--- config.mk ---
export PLATFORM = asap7
export DESIGN_NAME = uart_cmd_ctrl
export DESIGN_NICKNAME = d
export VERILOG_FILES = /design/src/rtl/uart_cmd_pkg.sv /design/src/rtl/uart_cmd_ctrl.sv
export SDC_FILE = /design/constraint.sdc
export NUM_CORES = 1
export LEC_CHECK = 0
export ABC_AREA = 1
export BUFFER_PORTS_ARGS = -buffer_cell BUFx3_ASAP7_75t_R
export CORE_MARGIN = 1.5
export CORE_UTILIZATION = 40
export CORNER = BC
export CTS_CLUSTER_DIAMETER = 15
export DETAILED_ROUTE_END_ITERATION = 12
export GPL_ROUTABILITY_DRIVEN = 0
export GPL_TIMING_DRIVEN = 0
export PLACE_DENSITY_LB_ADDON = 0.08
export SYNTH_ARGS = -nofsm -noshare
export SYNTH_HDL_FRONTEND = slang
export SYNTH_SLANG_ARGS = --single-unit
--- constraint.sdc ---
# times in ps, capacitances in fF
create_clock -name clk -period 260 [get_ports clk]
set_clock_uncertainty 10 [all_clocks]
set_input_delay 52 -clock clk [delete_from_list [all_inputs] [get_ports clk]]
set_output_delay 52 -clock clk [all_outputs]
set_load 2 [all_outputs]
--- src/rtl/uart_cmd_pkg.sv ---
// Shared types and constants for the UART command front end and the
// downstream command processor.
package uart_cmd_pkg;

  typedef enum logic [1:0] {
    IDLE    = 2'd0,
    WAIT_HI = 2'd1,
    WAIT_LO = 2'd2,
    HOLD    = 2'd3
  } ctrl_state_t;

  localparam int unsigned FRAME_BYTES = 3;

  localparam logic [7:0] OP_NOP      = 8'h00;
  localparam logic [7:0] OP_WR_REG   = 8'h05;
  localparam logic [7:0] OP_RD_REG   = 8'hA0;
  localparam logic [7:0] OP_RD_BURST = 8'hA1;
  localparam logic [7:0] OP_STATUS   = 8'h77;

endpackage

--- src/rtl/uart_cmd_ctrl.sv ---
// Assembles 3-byte command frames from the UART receiver, drops partial
// frames on inter-byte timeout and presents frames under valid/ack.
module uart_cmd_ctrl
  import uart_cmd_pkg::*;
#(
  parameter int TIMEOUT = 20000
) (
  input  logic        clk,
  input  logic        rst,
  input  logic        rx_rdy,
  input  logic [7:0]  rx_byte,
  output logic        clr_rdy,
  output logic        cmd_vld,
  output logic [7:0]  cmd_op,
  output logic [15:0] cmd_data,
  input  logic        cmd_ack,
  output logic        frame_err
);

  localparam int CW = $clog2(TIMEOUT + 1);
  localparam logic [CW-1:0] CNT_MAX = CW'(TIMEOUT - 1);

  ctrl_state_t   state_q, state_d;
  logic [CW-1:0] cnt_q, cnt_d;
  logic          clr_rdy_q, clr_rdy_d;
  logic          cmd_vld_q, cmd_vld_d;
  logic [7:0]    cmd_op_q, cmd_op_d;
  logic [15:0]   cmd_data_q, cmd_data_d;
  logic          frame_err_q, frame_err_d;
  logic [7:0]    op_q, op_d;
  logic [7:0]    hi_q, hi_d;
  logic          capture_s;
  logic          timeout_s;

  // The !clr_rdy term masks the stale flag still high in the clear cycle.
  assign capture_s = rx_rdy && !clr_rdy_q;
  assign timeout_s = (cnt_q == CNT_MAX);

  always_comb begin
    state_d     = state_q;
    cnt_d       = cnt_q;
    clr_rdy_d   = 1'b0;
    cmd_vld_d   = cmd_vld_q;
    cmd_op_d    = cmd_op_q;
    cmd_data_d  = cmd_data_q;
    frame_err_d = 1'b0;
    op_d        = op_q;
    hi_d        = hi_q;
    case (state_q)
      IDLE: begin
        cnt_d = '0;
        if (capture_s) begin
          op_d      = rx_byte;
          clr_rdy_d = 1'b1;
          state_d   = WAIT_HI;
        end else begin
          state_d = IDLE;
        end
      end
      WAIT_HI: begin
        if (capture_s) begin
          hi_d      = rx_byte;
          clr_rdy_d = 1'b1;
          cnt_d     = '0;
          state_d   = WAIT_LO;
        end else if (timeout_s) begin
          frame_err_d = 1'b1;
          cnt_d       = '0;
          state_d     = IDLE;
        end else begin
          cnt_d = cnt_q + CW'(1);
        end
      end
      WAIT_LO: begin
        // Outputs are committed only here, so a dropped frame never leaks.
        if (capture_s) begin
          cmd_op_d   = op_q;
          cmd_data_d = {hi_q, rx_byte};
          cmd_vld_d  = 1'b1;
          clr_rdy_d  = 1'b1;
          cnt_d      = '0;
          state_d    = HOLD;
        end else if (timeout_s) begin
          frame_err_d = 1'b1;
          cnt_d       = '0;
          state_d     = IDLE;
        end else begin
          cnt_d = cnt_q + CW'(1);
        end
      end
      HOLD: begin
        cnt_d = '0;
        if (cmd_ack) begin
          cmd_vld_d = 1'b0;
          state_d   = IDLE;
        end else begin
          state_d = HOLD;
        end
      end
      default: begin
        cnt_d     = '0;
        cmd_vld_d = 1'b0;
        state_d   = IDLE;
      end
    endcase
  end

  always_ff @(posedge clk or posedge rst) begin
    if (rst) begin
      state_q     <= IDLE;
      cnt_q       <= '0;
      clr_rdy_q   <= 1'b0;
      cmd_vld_q   <= 1'b0;
      cmd_op_q    <= 8'h00;
      cmd_data_q  <= 16'h0000;
      frame_err_q <= 1'b0;
      op_q        <= 8'h00;
      hi_q        <= 8'h00;
    end else begin
      state_q     <= state_d;
      cnt_q       <= cnt_d;
      clr_rdy_q   <= clr_rdy_d;
      cmd_vld_q   <= cmd_vld_d;
      cmd_op_q    <= cmd_op_d;
      cmd_data_q  <= cmd_data_d;
      frame_err_q <= frame_err_d;
      op_q        <= op_d;
      hi_q        <= hi_d;
    end
  end

  assign clr_rdy   = clr_rdy_q;
  assign cmd_vld   = cmd_vld_q;
  assign cmd_op    = cmd_op_q;
  assign cmd_data  = cmd_data_q;
  assign frame_err = frame_err_q;

endmodule

======== Word-level counts from Yosys, hierarchy flattened ========
Index checks and enable logic that the tools add are counted.
word-level totals
  latch bits .............................. 0
  register bits after elaboration ......... 60
  word-level logic and storage cells ...... 44
  output and inout port bits .............. 27
  input bits .............................. 12
  memories ................................ 0
  bits in writable memories ............... 0
  memory bits (read-only) ................. 0
cells by class
  add/subtract/negate cells ............... 1
  reduce and logical (&&, ||, !) cells .... 11
  divide/modulo/power cells ............... 0
  order comparisons ....................... 0
  multiply operators ...................... 0
  shifts and indexed selects .............. 0
  mux-type cells .......................... 17
  bitwise gates (word level) .............. 0
  equality and inequality tests ........... 6
operators with widths
  cell                   count
  $mux 15                2
  $pmux 15 s2            1
  $add 15x1->15 const B  1
  $eq 15x15->1 const B   1
  $mux 1                 8
  $mux 2                 4
  $pmux 2 s4             1
  $reduce_and 2->1       3
  $eq 2x2->1 const B     2
  $ne 2x2->1 const B     2
  $reduce_or 2->1        2
  $reduce_and 3->1       1
  $reduce_or 3->1        1
  $eq 2x1->1 const B     1
  $logic_not 2->1        1
  $pmux 1 s2             1
  $reduce_bool 2->1      1
  $logic_and 1x1->1      1
  $logic_not 1->1        1

======== Longest topological paths before layout ========
Gate-level depths: netlist of run 1.
  word-level depth ........................ 4
  mapped depth ............................ 8

======== Least setup slack after synthesis of run 1 ========
No wires, ideal clock.
  kind .................................... input-to-reg
  start point ............................. input rx_rdy
  end point ............................... register op_q[0]
  path buffers ............................ 2
  required time ........................... 235.4 ps
  path slack .............................. 80.6 ps
  arrival ................................. 154.7 ps
  cell stages on the path ................. 7
  cell sequence ........................... AND2x2 -> INVx3 -> OR3x1 -> BUFx4f -> BUFx6f -> NAND2x1 -> OA21x2
between the ends
  cells in the longest elaborated chain, start to end .. 2
RTL lines
  element                            line                  text
  start, declared                    uart_cmd_ctrl.sv:10   input logic rx_rdy,
  $logic_and 1x1->1                  uart_cmd_ctrl.sv:36   assign capture_s = rx_rdy && !clr_rdy_q;
  $reduce_and 2->1 (no source line)  n/a
  end signal, assigned               uart_cmd_ctrl.sv:127  op_q <= op_d;
  end, declared                      uart_cmd_ctrl.sv:30   logic [7:0] op_q, op_d;
No other way between the ends.
A chain may end at the register's enable or synchronous reset.

======== Worst setup path in the final report of run 1 ========
  start point ............................. register cnt_q[4]
  end point ............................... register cnt_q[14]
between the ends
  cells in the longest elaborated chain, start to end .. 4
RTL lines
  element                                        line                                                           text
  start, declared                                uart_cmd_ctrl.sv:24                                            logic [CW-1:0] cnt_q, cnt_d;
  start signal, assigned                         uart_cmd_ctrl.sv:121                                           cnt_q <= cnt_d;
  $add 15x1->15 or $eq 15x15->1 (tied branches)  uart_cmd_ctrl.sv:71, uart_cmd_ctrl.sv:88, uart_cmd_ctrl.sv:37
  $mux 15 *                                      uart_cmd_ctrl.sv:66, uart_cmd_ctrl.sv:83
  $mux 15 *                                      uart_cmd_ctrl.sv:76                                            if (capture_s) begin
  $pmux 15 s2 *                                  uart_cmd_ctrl.sv:49                                            case (state_q)
  named net cnt_d[14]                            uart_cmd_ctrl.sv:24
Mark *: on every way through the listed nets, which the timed path passes. The rest lies on a longest branch.

==> impl_metrics.py, run 1 <==
metrics = {
    "synth": {
        "yosys.cell_count.top_type": "DFFASRHQNx1",
        "synth_area_leaders": "DFFASRHQNx1 53%, NOR2x1 9.2%, AO21x1 6.9%",
        "ys_seq_elements": 60,
        "yosys.area.top_type_share_pct": 52.90,
        "synth-compound-area-share_pct": 11.77,
        "yosysTopAreaCell": "DFFASRHQNx1",
        "synthFlopType": "DFFASRHQNx1",
        "yosys_warnings": 1,
        "synth_comb_area_leader": "simple AND/OR/NAND/NOR gates",
        "synthAdderAreaFrac_pct": 0,
        "yosysUniqueCellTypes": 25,
        "syn_area_sq_um": 43.00,
        "synth_area_per_cell_sq_um": 0.1472,
        "synth_seq_area_share_pct": 52.90,
        "synthesis.instances": 292,
        "synth_simple_gate_area_share_pct": 26.28,
        "synth-async-reset-ratio_pct": 100.0,
        "synth_common_cells": "60 x DFFASRHQNx1, 46 x INVx1, 45 x NOR2x1, 34 x AO21x1, 31 x NAND2x1",
        "synth_xor_area_share_pct": 1.119,
    },
    "layout": {
        "antenna_cells": 0,
        "nNetsFinal": 413,
        "multiInputGateArea_sq_um": 16.84,
        "ff_latch_area_sq_um": 22.74,
        "nFillCells": 594,
        "syn2layout_area_growth_pct": 23.13,
        "drive_gt1_share_pct": 23.89,
    },
    "clocking": {
        "cts_tree": "done",
        "clock_latency_ps": 47,
        "htree_levels": 3,
        "path_clk_slew_ps": 26,
        "clockBufferDepth": 2,
        "cts_hold_buf": 0,
        "cts_resized": 0,
        "postCtsSetupBuffers": 0,
        "clock_sinks": 60,
        "numCtsBuffers": 9,
        "cts-root-buf": "BUFx2",
    },
    "grt": {
        "grt_pass1_vias": 2447,
        "grt_overflow_total": 0,
        "grt_pass1_wl_um": 1225,
        "grt_max_degree": 38,
        "grtUsageTotal_pct": 5.439,
    },
    "sta": {
        "max_freq_ghz": 5.204,
        "slew_viol_final": 0,
        "finalCriticalPeriod_ps": 192.2,
        "rsz0062_at_grt": "no",
        "slew_headroom_pct": 74.71,
        "fin_crit_sh_pct": 73.91,
        "holdWs_ps": 6.683,
        "hold_violations": 0,
        "tightest_slew_ps": 80.93,
        "tns_ps": 0,
        "setup_viol": 0,
    },
    "route": {
        "routed_wl_um": 752,
        "drt_iter0_markers": 65,
        "first_pass_iters": 3,
        "vias": 2693,
        "drcViolationCount": 0,
        "viasPerCell": 5.610,
        "wl_per_cell_um": 1.567,
        "postRouteAntennaNets": 0,
    },
    "min_path": {
        "min_to": "hi_q[3]",
        "hp-start": "rx_byte[3]",
        "hold_path.class": "input port to flop",
        "min_path_cells": 2,
    },
    "floorplanning": {
        "core_region_area_sq_um": 103.0,
        "die_w_um": 13.37,
        "rows": 37,
        "die_h_um": 13.37,
        "pin_count": 39,
        "initial_core_util_pct": 41.73,
        "dieArea_sq_um": 178.7,
    },
    "worst_setup_path": {
        "path_max_fanout": 4,
        "crit_required_ps": 283,
        "worstSetupStartpointType": "flop",
        "crit_type": "flop to flop",
        "timing.rr.start": "cnt_q[4]",
        "endpoint_kind": "flop",
        "rr_worst_depth": 5,
        "reg2reg_to": "cnt_q[14]",
        "critPathArrivalTime_ps": 215,
        "r2r_setup_slack_ps": 68,
    },
    "power_and_ir_drop": {
        "p_per_area_nw_per_um2": 26600,
        "ir_drop_mv": 8.651,
        "p_leak_uw": 0.02339,
    },
    "run": {
        "cap_violations": 0,
    },
    "run_status": {
        "status": "finished, final reports clean",
    },
    "placed_design": {
        "hpwl_um": 555.8,
        "io_buffers": 38,
    },
}
## power breakdown
group	internal (uW)	switching (uW)
combinational	291	297
clock	113	140
sequential	492	76.4
total	896	513
## registers in the layout, summed over array words and instances, names as in the netlist
| name | flops |
|---|---|
| frame_err | 1 |
| cmd_vld | 1 |
| cmd_data | 16 |
| hi_q | 8 |
| op_q | 8 |
| cmd_op | 8 |
| cnt_q | 15 |
| state_q | 2 |
| clr_rdy | 1 |
## worst max-delay path by stage
stage,end,slack (ps),startpoint,cells after the start
after floorplan,op_q[0],81,rx_rdy,7
after global routing,cnt_q[14],62,cnt_q[4],5
after detailed placement,op_q[0],63,rx_rdy,8
final,cnt_q[14],68,cnt_q[4],5
after CTS,cnt_q[14],68,cnt_q[4],5
after global placement,cmd_data[5],48,rst,2
## critical path: stages (launching register included)
cell and delay (ps):
DFFASRHQNx1 57, NOR2x1 21, NAND3x1 34, NOR3x1 25
AND2x2 22, NOR2x1 8
## cells in the final DEF (no fill, tap or decap), types with 2 or more instances in the layout
| master | count |
|---|---|
| NOR3x1 | 6 |
| XOR2x2 | 2 |
| AND3x1 | 12 |
| DFFASRHQNx1 | 60 |
| AND2x2 | 9 |
| NAND2x1 | 31 |
| NOR2x1 | 45 |
| INVx1 | 45 |
| TIEHIx1 | 60 |
| BUFx4f | 2 |
| BUFx6f | 4 |
| INVx4 | 2 |
| OA21x2 | 9 |
| AO21x1 | 34 |
| BUFx3 | 40 |
| AOI21x1 | 6 |
| INVx3 | 3 |
| OAI21x1 | 4 |
| BUFx12 | 2 |
| NAND3x1 | 4 |
| NOR2x2 | 5 |
| BUFx2 | 13 |
## stage by stage
step           util (%)  instances  total power [uW]  area (sq um)  setup WS [ps]
5_1_grt           51.38        480              1468         52.94          62.16
4_1_cts           51.38        480              1422         52.94          68.13
2_1_floorplan         -        351              1009         45.58          80.63
3_5_place_dp      49.88        464              1173         51.39          63.50
3_3_place_gp      49.55        463              1169         51.06          48.22
6_report          51.38        480              1408         52.94          67.83
## logic make-up (layout without fill, tap and decap cells)
group,Yosys count,in the layout
AOI/OAI and AO/OA,53,53
xor gates and xnor gates,3,3
buffers and inverters,59,114
DFF,60,60
other,1,60
and+or+nand+nor,116,116
## area by class of cell
cell class,instances,share of cell area (%)
Sequential cell,60,42.96
Multi-Input combinational cell,172,31.81
Timing Repair Buffer,39,6.885
Tie cell,60,4.957
Inverter,48,4.104
Tap cell,74,4.076
Buffer,11,2.286
Clock buffer,12,2.258
Clock inverter,4,0.6610
## layer usage
metal  wire length (um)  global-route usage, %
M7                    0                      0
M4                   64                  2.928
M3                  307                  8.671
M5                   30                  2.119
M2                  350                  13.44
M6                    0                      0
No activity file was read; power rests on OpenSTA's default activity.
==> run 2, diff against run 1 <==
==> constraint.sdc (replaced) <==
# times in ps, capacitances in fF
create_clock -name clk -period 175 [get_ports clk]
set_clock_uncertainty 10 [all_clocks]
set_input_delay 35 -clock clk [delete_from_list [all_inputs] [get_ports clk]]
set_output_delay 35 -clock clk [all_outputs]
set_load 2 [all_outputs]
==> impl_metrics.py, run 2 (synthesized netlist as in run 1, its figures left out) <==
metrics = {
    "run_status": {
        "status": "finished with violations",
        "violations": "negative setup slack",
    },
    "grt": {
        "grtUsageTotal_pct": 5.660,
        "grt_max_degree": 38,
        "grt_overflow_total": 0,
        "grt_pass1_vias": 2657,
        "grt_pass1_wl_um": 1288,
    },
    "sta": {
        "tightest_slew_ps": 81.70,
        "slew_headroom_pct": 74.47,
        "hold_violations": 0,
        "finalCriticalPeriod_ps": 178.1,
        "max_freq_ghz": 5.614,
        "setup_viol": 8,
        "finalWorstSetupSlack_ps": -3.116,
        "rsz0062_at_grt": "yes",
        "slew_viol_final": 0,
        "fin_crit_sh_pct": 101.8,
    },
    "layout": {
        "final_cell_mix": "62 x BUFx3, 60 x DFFASRHQNx1, 60 x TIEHIx1",
        "ff_latch_area_sq_um": 22.74,
        "fin_util_pct": 55.88,
        "multiInputGateArea_sq_um": 17.61,
        "drive_gt1_share_pct": 33.78,
        "largest_register_ffs": 16,
        "layout_commonest_cell": "BUFx3",
        "final_cell_area_sq_um": 57.58,
        "antenna_cells": 0,
        "nNetsFinal": 454,
        "nFillCells": 600,
        "syn2layout_area_growth_pct": 33.91,
    },
    "worst_setup_path": {
        "crit_type": "flop to flop",
        "critPathArrivalTime_ps": 201,
        "timing.rr.start": "cnt_q[13]",
        "crit_start": "cnt_q[13]",
        "reg2reg_to": "cnt_q[4]",
        "worstSetupStartpointType": "flop",
        "rr_worst_depth": 6,
        "endpoint": "cnt_q[4]",
        "r2r_setup_slack_ps": -3,
        "crit_required_ps": 198,
        "path_max_fanout": 5,
        "endpoint_kind": "flop",
    },
    "route": {
        "drcViolationCount": 0,
        "postRouteAntennaNets": 0,
        "vias": 2827,
        "routed_wl_um": 783,
        "viasPerCell": 5.426,
        "first_pass_iters": 2,
        "wl_per_cell_um": 1.503,
        "drt_iter0_markers": 81,
    },
    "floorplanning": {
        "core_region_area_sq_um": 103.0,
        "dieArea_sq_um": 178.7,
        "pin_count": 39,
        "initial_core_util_pct": 41.73,
        "die_h_um": 13.37,
        "die_w_um": 13.37,
        "rows": 37,
    },
    "power_and_ir_drop": {
        "p_leak_uw": 0.02892,
        "combPwrFrac_pct": 44.7,
        "p_per_area_nw_per_um2": 38550,
        "pwr-share-clk_pct": 17.0,
        "ir_drop_mv": 13.08,
        "netSwitchingPower_uw": 805.5,
        "swShare_pct": 36.29,
        "finalPower_uw": 2220,
        "pwr-share-seq_pct": 38.4,
        "internal_power_uw": 1414,
    },
    "placed_design": {
        "io_buffers": 38,
        "placed_cell_area_sq_um": 51.39,
        "hpwl_um": 555.8,
    },
    "clocking": {
        "clockBufferDepth": 2,
        "clock_sinks": 60,
        "htree_levels": 3,
        "numCtsBuffers": 9,
        "cts-root-buf": "BUFx2",
        "clock_latency_ps": 47,
        "cts_tree": "done",
        "path_clk_slew_ps": 26,
    },
    "min_path": {
        "hold_path.class": "input port to async pin",
    },
    "run": {
        "cap_violations": 0,
    },
}
==> run 2: changes by cell type in the layout (fill, tap and decap cells not counted), moves of 2 or more <==
cell     before  now
BUFx3        40   62
BUFx2        13   28
NAND2x1      31   24
NAND2x2       1    8
NOR2x1       45   42
NOR2x2        5    8
BUFx12f       0    2
BUFx6f        4    6
INVx1        45   43
INVx2         1    3
==> run 2: layout make-up <==
class	instances	share of cell area (%)
timing repair buffer	81	12.81
clock inverter	4	0.6077
clock buffer	12	2.076
inverter	48	3.849
sequential	60	39.50
multi-input combinational	172	30.59
tap	74	3.748
buffer	10	2.254
tie	60	4.558
==> run 2: what timing repair did <==
item | in CTS | in global routing
endpoints found under the setup margin | 42 | 40
pin swaps | 9 | 9
gates resized for setup | 8 | 13
hold endpoints to repair | 46 | 9
gates cloned | 0 | 2
setup buffers | 20 | 4
hold buffers | 10 | 6
==> run 2: layer usage <==
| layer | wire (um) | vias to the layer above | track usage, % | share of wire (%) |
|---|---|---|---|---|
| M7 | 0 | - | 0 | 0 |
| M6 | 0 | 0 | 0 | 0 |
| M5 | 25 | 0 | 1.960 | 3.2 |
| M4 | 68 | 23 | 2.817 | 8.7 |
| M3 | 342 | 99 | 9.632 | 44 |
| M2 | 346 | 1569 | 13.68 | 44 |
| M1 | - | 1136 | - | - |
==> run 2: power groups by stage <==
stage	Combinational (uW)	Sequential, uW	Clock (uW)
floorplan	648	851	0
global placement	874	863	0
detailed placement	882	860	0
CTS	960	845	381
global route	1050	862	400
finish	991	852	377
==> run 2: worst max-delay path, cell delays in order, from the launching register on <==
cell	delay, ps
DFFASRHQNx1	54
AND2x2	21
NAND2x1	13
NOR2x2	9
AOI21x1	15
BUFx2	23
AND3x1	19
==> run 2: worst min-delay path by stage <==
stage / start / to / slack, ps
6_report: rst / cmd_data[12] / 3
5_1_grt: rx_byte[1] / hi_q[1] / 0.03
4_1_cts: rx_byte[3] / hi_q[3] / 0.8
3_5_place_dp: cmd_vld / cmd_vld / 29
3_3_place_gp: cmd_vld / cmd_vld / 28
2_1_floorplan: cmd_vld / cmd_vld / 27
==> run 2: stage by stage <==
stage                     setup slack [ps]  std cells  hold WS (ps)  setup TNS [ps]
final                               -3.116        521         2.514          -16.30
after floorplan                    0.05827        351         27.07               0
after detailed placement            -12.46        464         28.80          -205.0
after CTS                           -3.001        510        0.7596          -8.692
after global routing                -9.994        521       0.03108          -113.8
after global placement              -19.78        463         28.42           -1188
==> run 3, diff against run 2 <==
--- a/config.mk
+++ b/config.mk
@@ -7,6 +7,7 @@
 export LEC_CHECK = 0
 export ABC_AREA = 1
 export BUFFER_PORTS_ARGS = -buffer_cell BUFx3_ASAP7_75t_R
+export CORE_ASPECT_RATIO = 1.75
 export CORE_MARGIN = 1.5
 export CORE_UTILIZATION = 40
 export CORNER = BC
==> impl_metrics.py, run 3 (synthesized netlist as in run 1, its figures left out) <==
metrics = {
    "route": {
        "vias": 2781,
        "viasPerCell": 5.169,
        "drt_iter0_markers": 50,
        "first_pass_iters": 3,
        "drcViolationCount": 0,
        "route.m3.wl_um": 482,
        "wl_per_cell_um": 1.487,
        "postRouteAntennaNets": 0,
        "route.m4.wl_um": 25,
        "m2Wirelength_um": 260,
        "routed_wl_um": 800,
    },
    "sta": {
        "slew_viol_final": 0,
        "rsz0062_at_grt": "yes",
        "slew_headroom_pct": 79.43,
        "tns_ps": -1.497,
        "max_freq_ghz": 5.680,
        "fin_crit_sh_pct": 100.6,
        "tightest_slew_ps": 65.81,
        "setup_viol": 2,
        "finalWorstSetupSlack_ps": -1.060,
        "hold_violations": 0,
        "finalCriticalPeriod_ps": 176.1,
        "holdWs_ps": 4.391,
    },
    "power_and_ir_drop": {
        "finalPower_uw": 2234,
        "ir_drop_mv": 6.428,
        "p_leak_uw": 0.02742,
        "p_per_area_nw_per_um2": 38980,
    },
    "layout": {
        "syn2layout_area_growth_pct": 33.27,
        "drive_gt1_share_pct": 31.05,
        "nNetsFinal": 445,
        "final_cell_area_sq_um": 57.30,
        "largest_register_ffs": 16,
        "final_cell_mix": "63 x BUFx3, 60 x DFFASRHQNx1, 60 x TIEHIx1",
        "layout_commonest_cell": "BUFx3",
        "antenna_cells": 0,
    },
    "worst_setup_path": {
        "path_max_fanout": 4,
        "path_cells": "NOR2x2 -> BUFx6f -> NAND3x2 -> NOR2x2 -> XOR2x2 -> NOR2x1",
        "crit_required_ps": 196,
        "cpPeakStageDelay_ps": 49,
        "critPathArrivalTime_ps": 198,
        "cp_slowest_cell": "DFFASRHQNx1",
        "cp_num_buf_inv": 1,
        "endpoint_kind": "flop",
        "crit_type": "flop to flop",
        "cp_top_family": "simple AND/OR/NAND/NOR gates",
        "worstSetupStartpointType": "flop",
        "crit_top_cell": "NOR2x2",
    },
    "clocking": {
        "path_clk_slew_ps": 15,
        "clockBufferDepth": 2,
        "numCtsBuffers": 9,
        "cts_tree": "done",
        "htree_levels": 3,
        "cts-root-buf": "BUFx4",
        "clock_latency_ps": 45,
        "clock_sinks": 60,
    },
    "grt": {
        "grtUsageTotal_pct": 5.646,
        "grt_overflow_total": 0,
        "grt_pass1_vias": 2767,
        "grt_max_degree": 43,
        "grt_pass1_wl_um": 1301,
    },
    "run_status": {
        "violations": "negative setup slack",
        "status": "finished with violations",
    },
    "floorplanning": {
        "dieArea_sq_um": 181.1,
        "core_region_area_sq_um": 105.0,
        "pin_count": 39,
        "die_h_um": 16.72,
        "initial_core_util_pct": 40.96,
        "die_w_um": 10.84,
        "rows": 50,
    },
    "placed_design": {
        "placed_cell_area_sq_um": 52.15,
        "io_buffers": 38,
        "hpwl_um": 618.1,
        "dp_worst_setup_slack_ps": -13.60,
    },
    "run": {
        "cap_violations": 0,
    },
    "min_path": {
        "hold_path.class": "input port to flop",
    },
}
run 3: metrics by stage:
step                std cells  utilization (%)
floorplan                 351                -
global placement          489            49.36
detailed placement        490            49.68
CTS                       530            53.75
global route              538            54.58
finish                    538            54.58
run 3: power breakdown:
part	switching (uW)	internal, uW	total [uW]
combinational	465	480	944
clock	189	258	447
sequential	108	734	843
total	762	1470	2230
run 3: tightest hold or removal path, stage by stage:
cell,delay (ps)
BUFx2,11
BUFx3,13
AO21x1,14
run 3: path summary, 6_finish.rpt:
path                                to  slack (ps)        from  cells past startpoint
max                           cnt_q[8]          -1    cnt_q[1]                      6
min                            hi_q[7]           4  rx_byte[7]                      3
max in group asynchronous  cmd_data[5]          87         rst                      5
max reg2reg                   cnt_q[8]          -1    cnt_q[1]                      6
min in group asynchronous  cmd_data[7]          13         rst                      4
min reg2reg                    cmd_vld          29     cmd_vld                      1
run 3: per-layer routing:
layer  share of wire (%)  vias up  global-route usage [%]
M7                     0        -                       0
M6                     0        0                       0
M5                   4.0        0                   2.439
M4                   3.1       35                   1.493
M3                    60       77                   13.41
M2                    33     1552                   9.804
M1                     -     1117                       -
run 3: final cells by class:
type / instances / area (sq um)
multi-input cells: 172 / 17.28
well taps: 100 / 2.916
repair buffers: 72 / 6.444
clock buffers: 14 / 1.764
inverters: 48 / 2.216
tie cells: 60 / 2.624
clock inverters: 2 / 0.1604
fillers: 574 / 47.68
flip-flops and latches: 60 / 22.74
plain buffers: 10 / 1.152
run 3: timing repair:
action | CTS | global route
gates resized for setup | 8 | 4
gates cloned | 0 | 0
setup endpoints to repair | 43 | 40
setup buffers | 16 | 7
hold buffers | 9 | 1
pin swaps | 4 | 10
hold endpoints to repair | 34 | 2
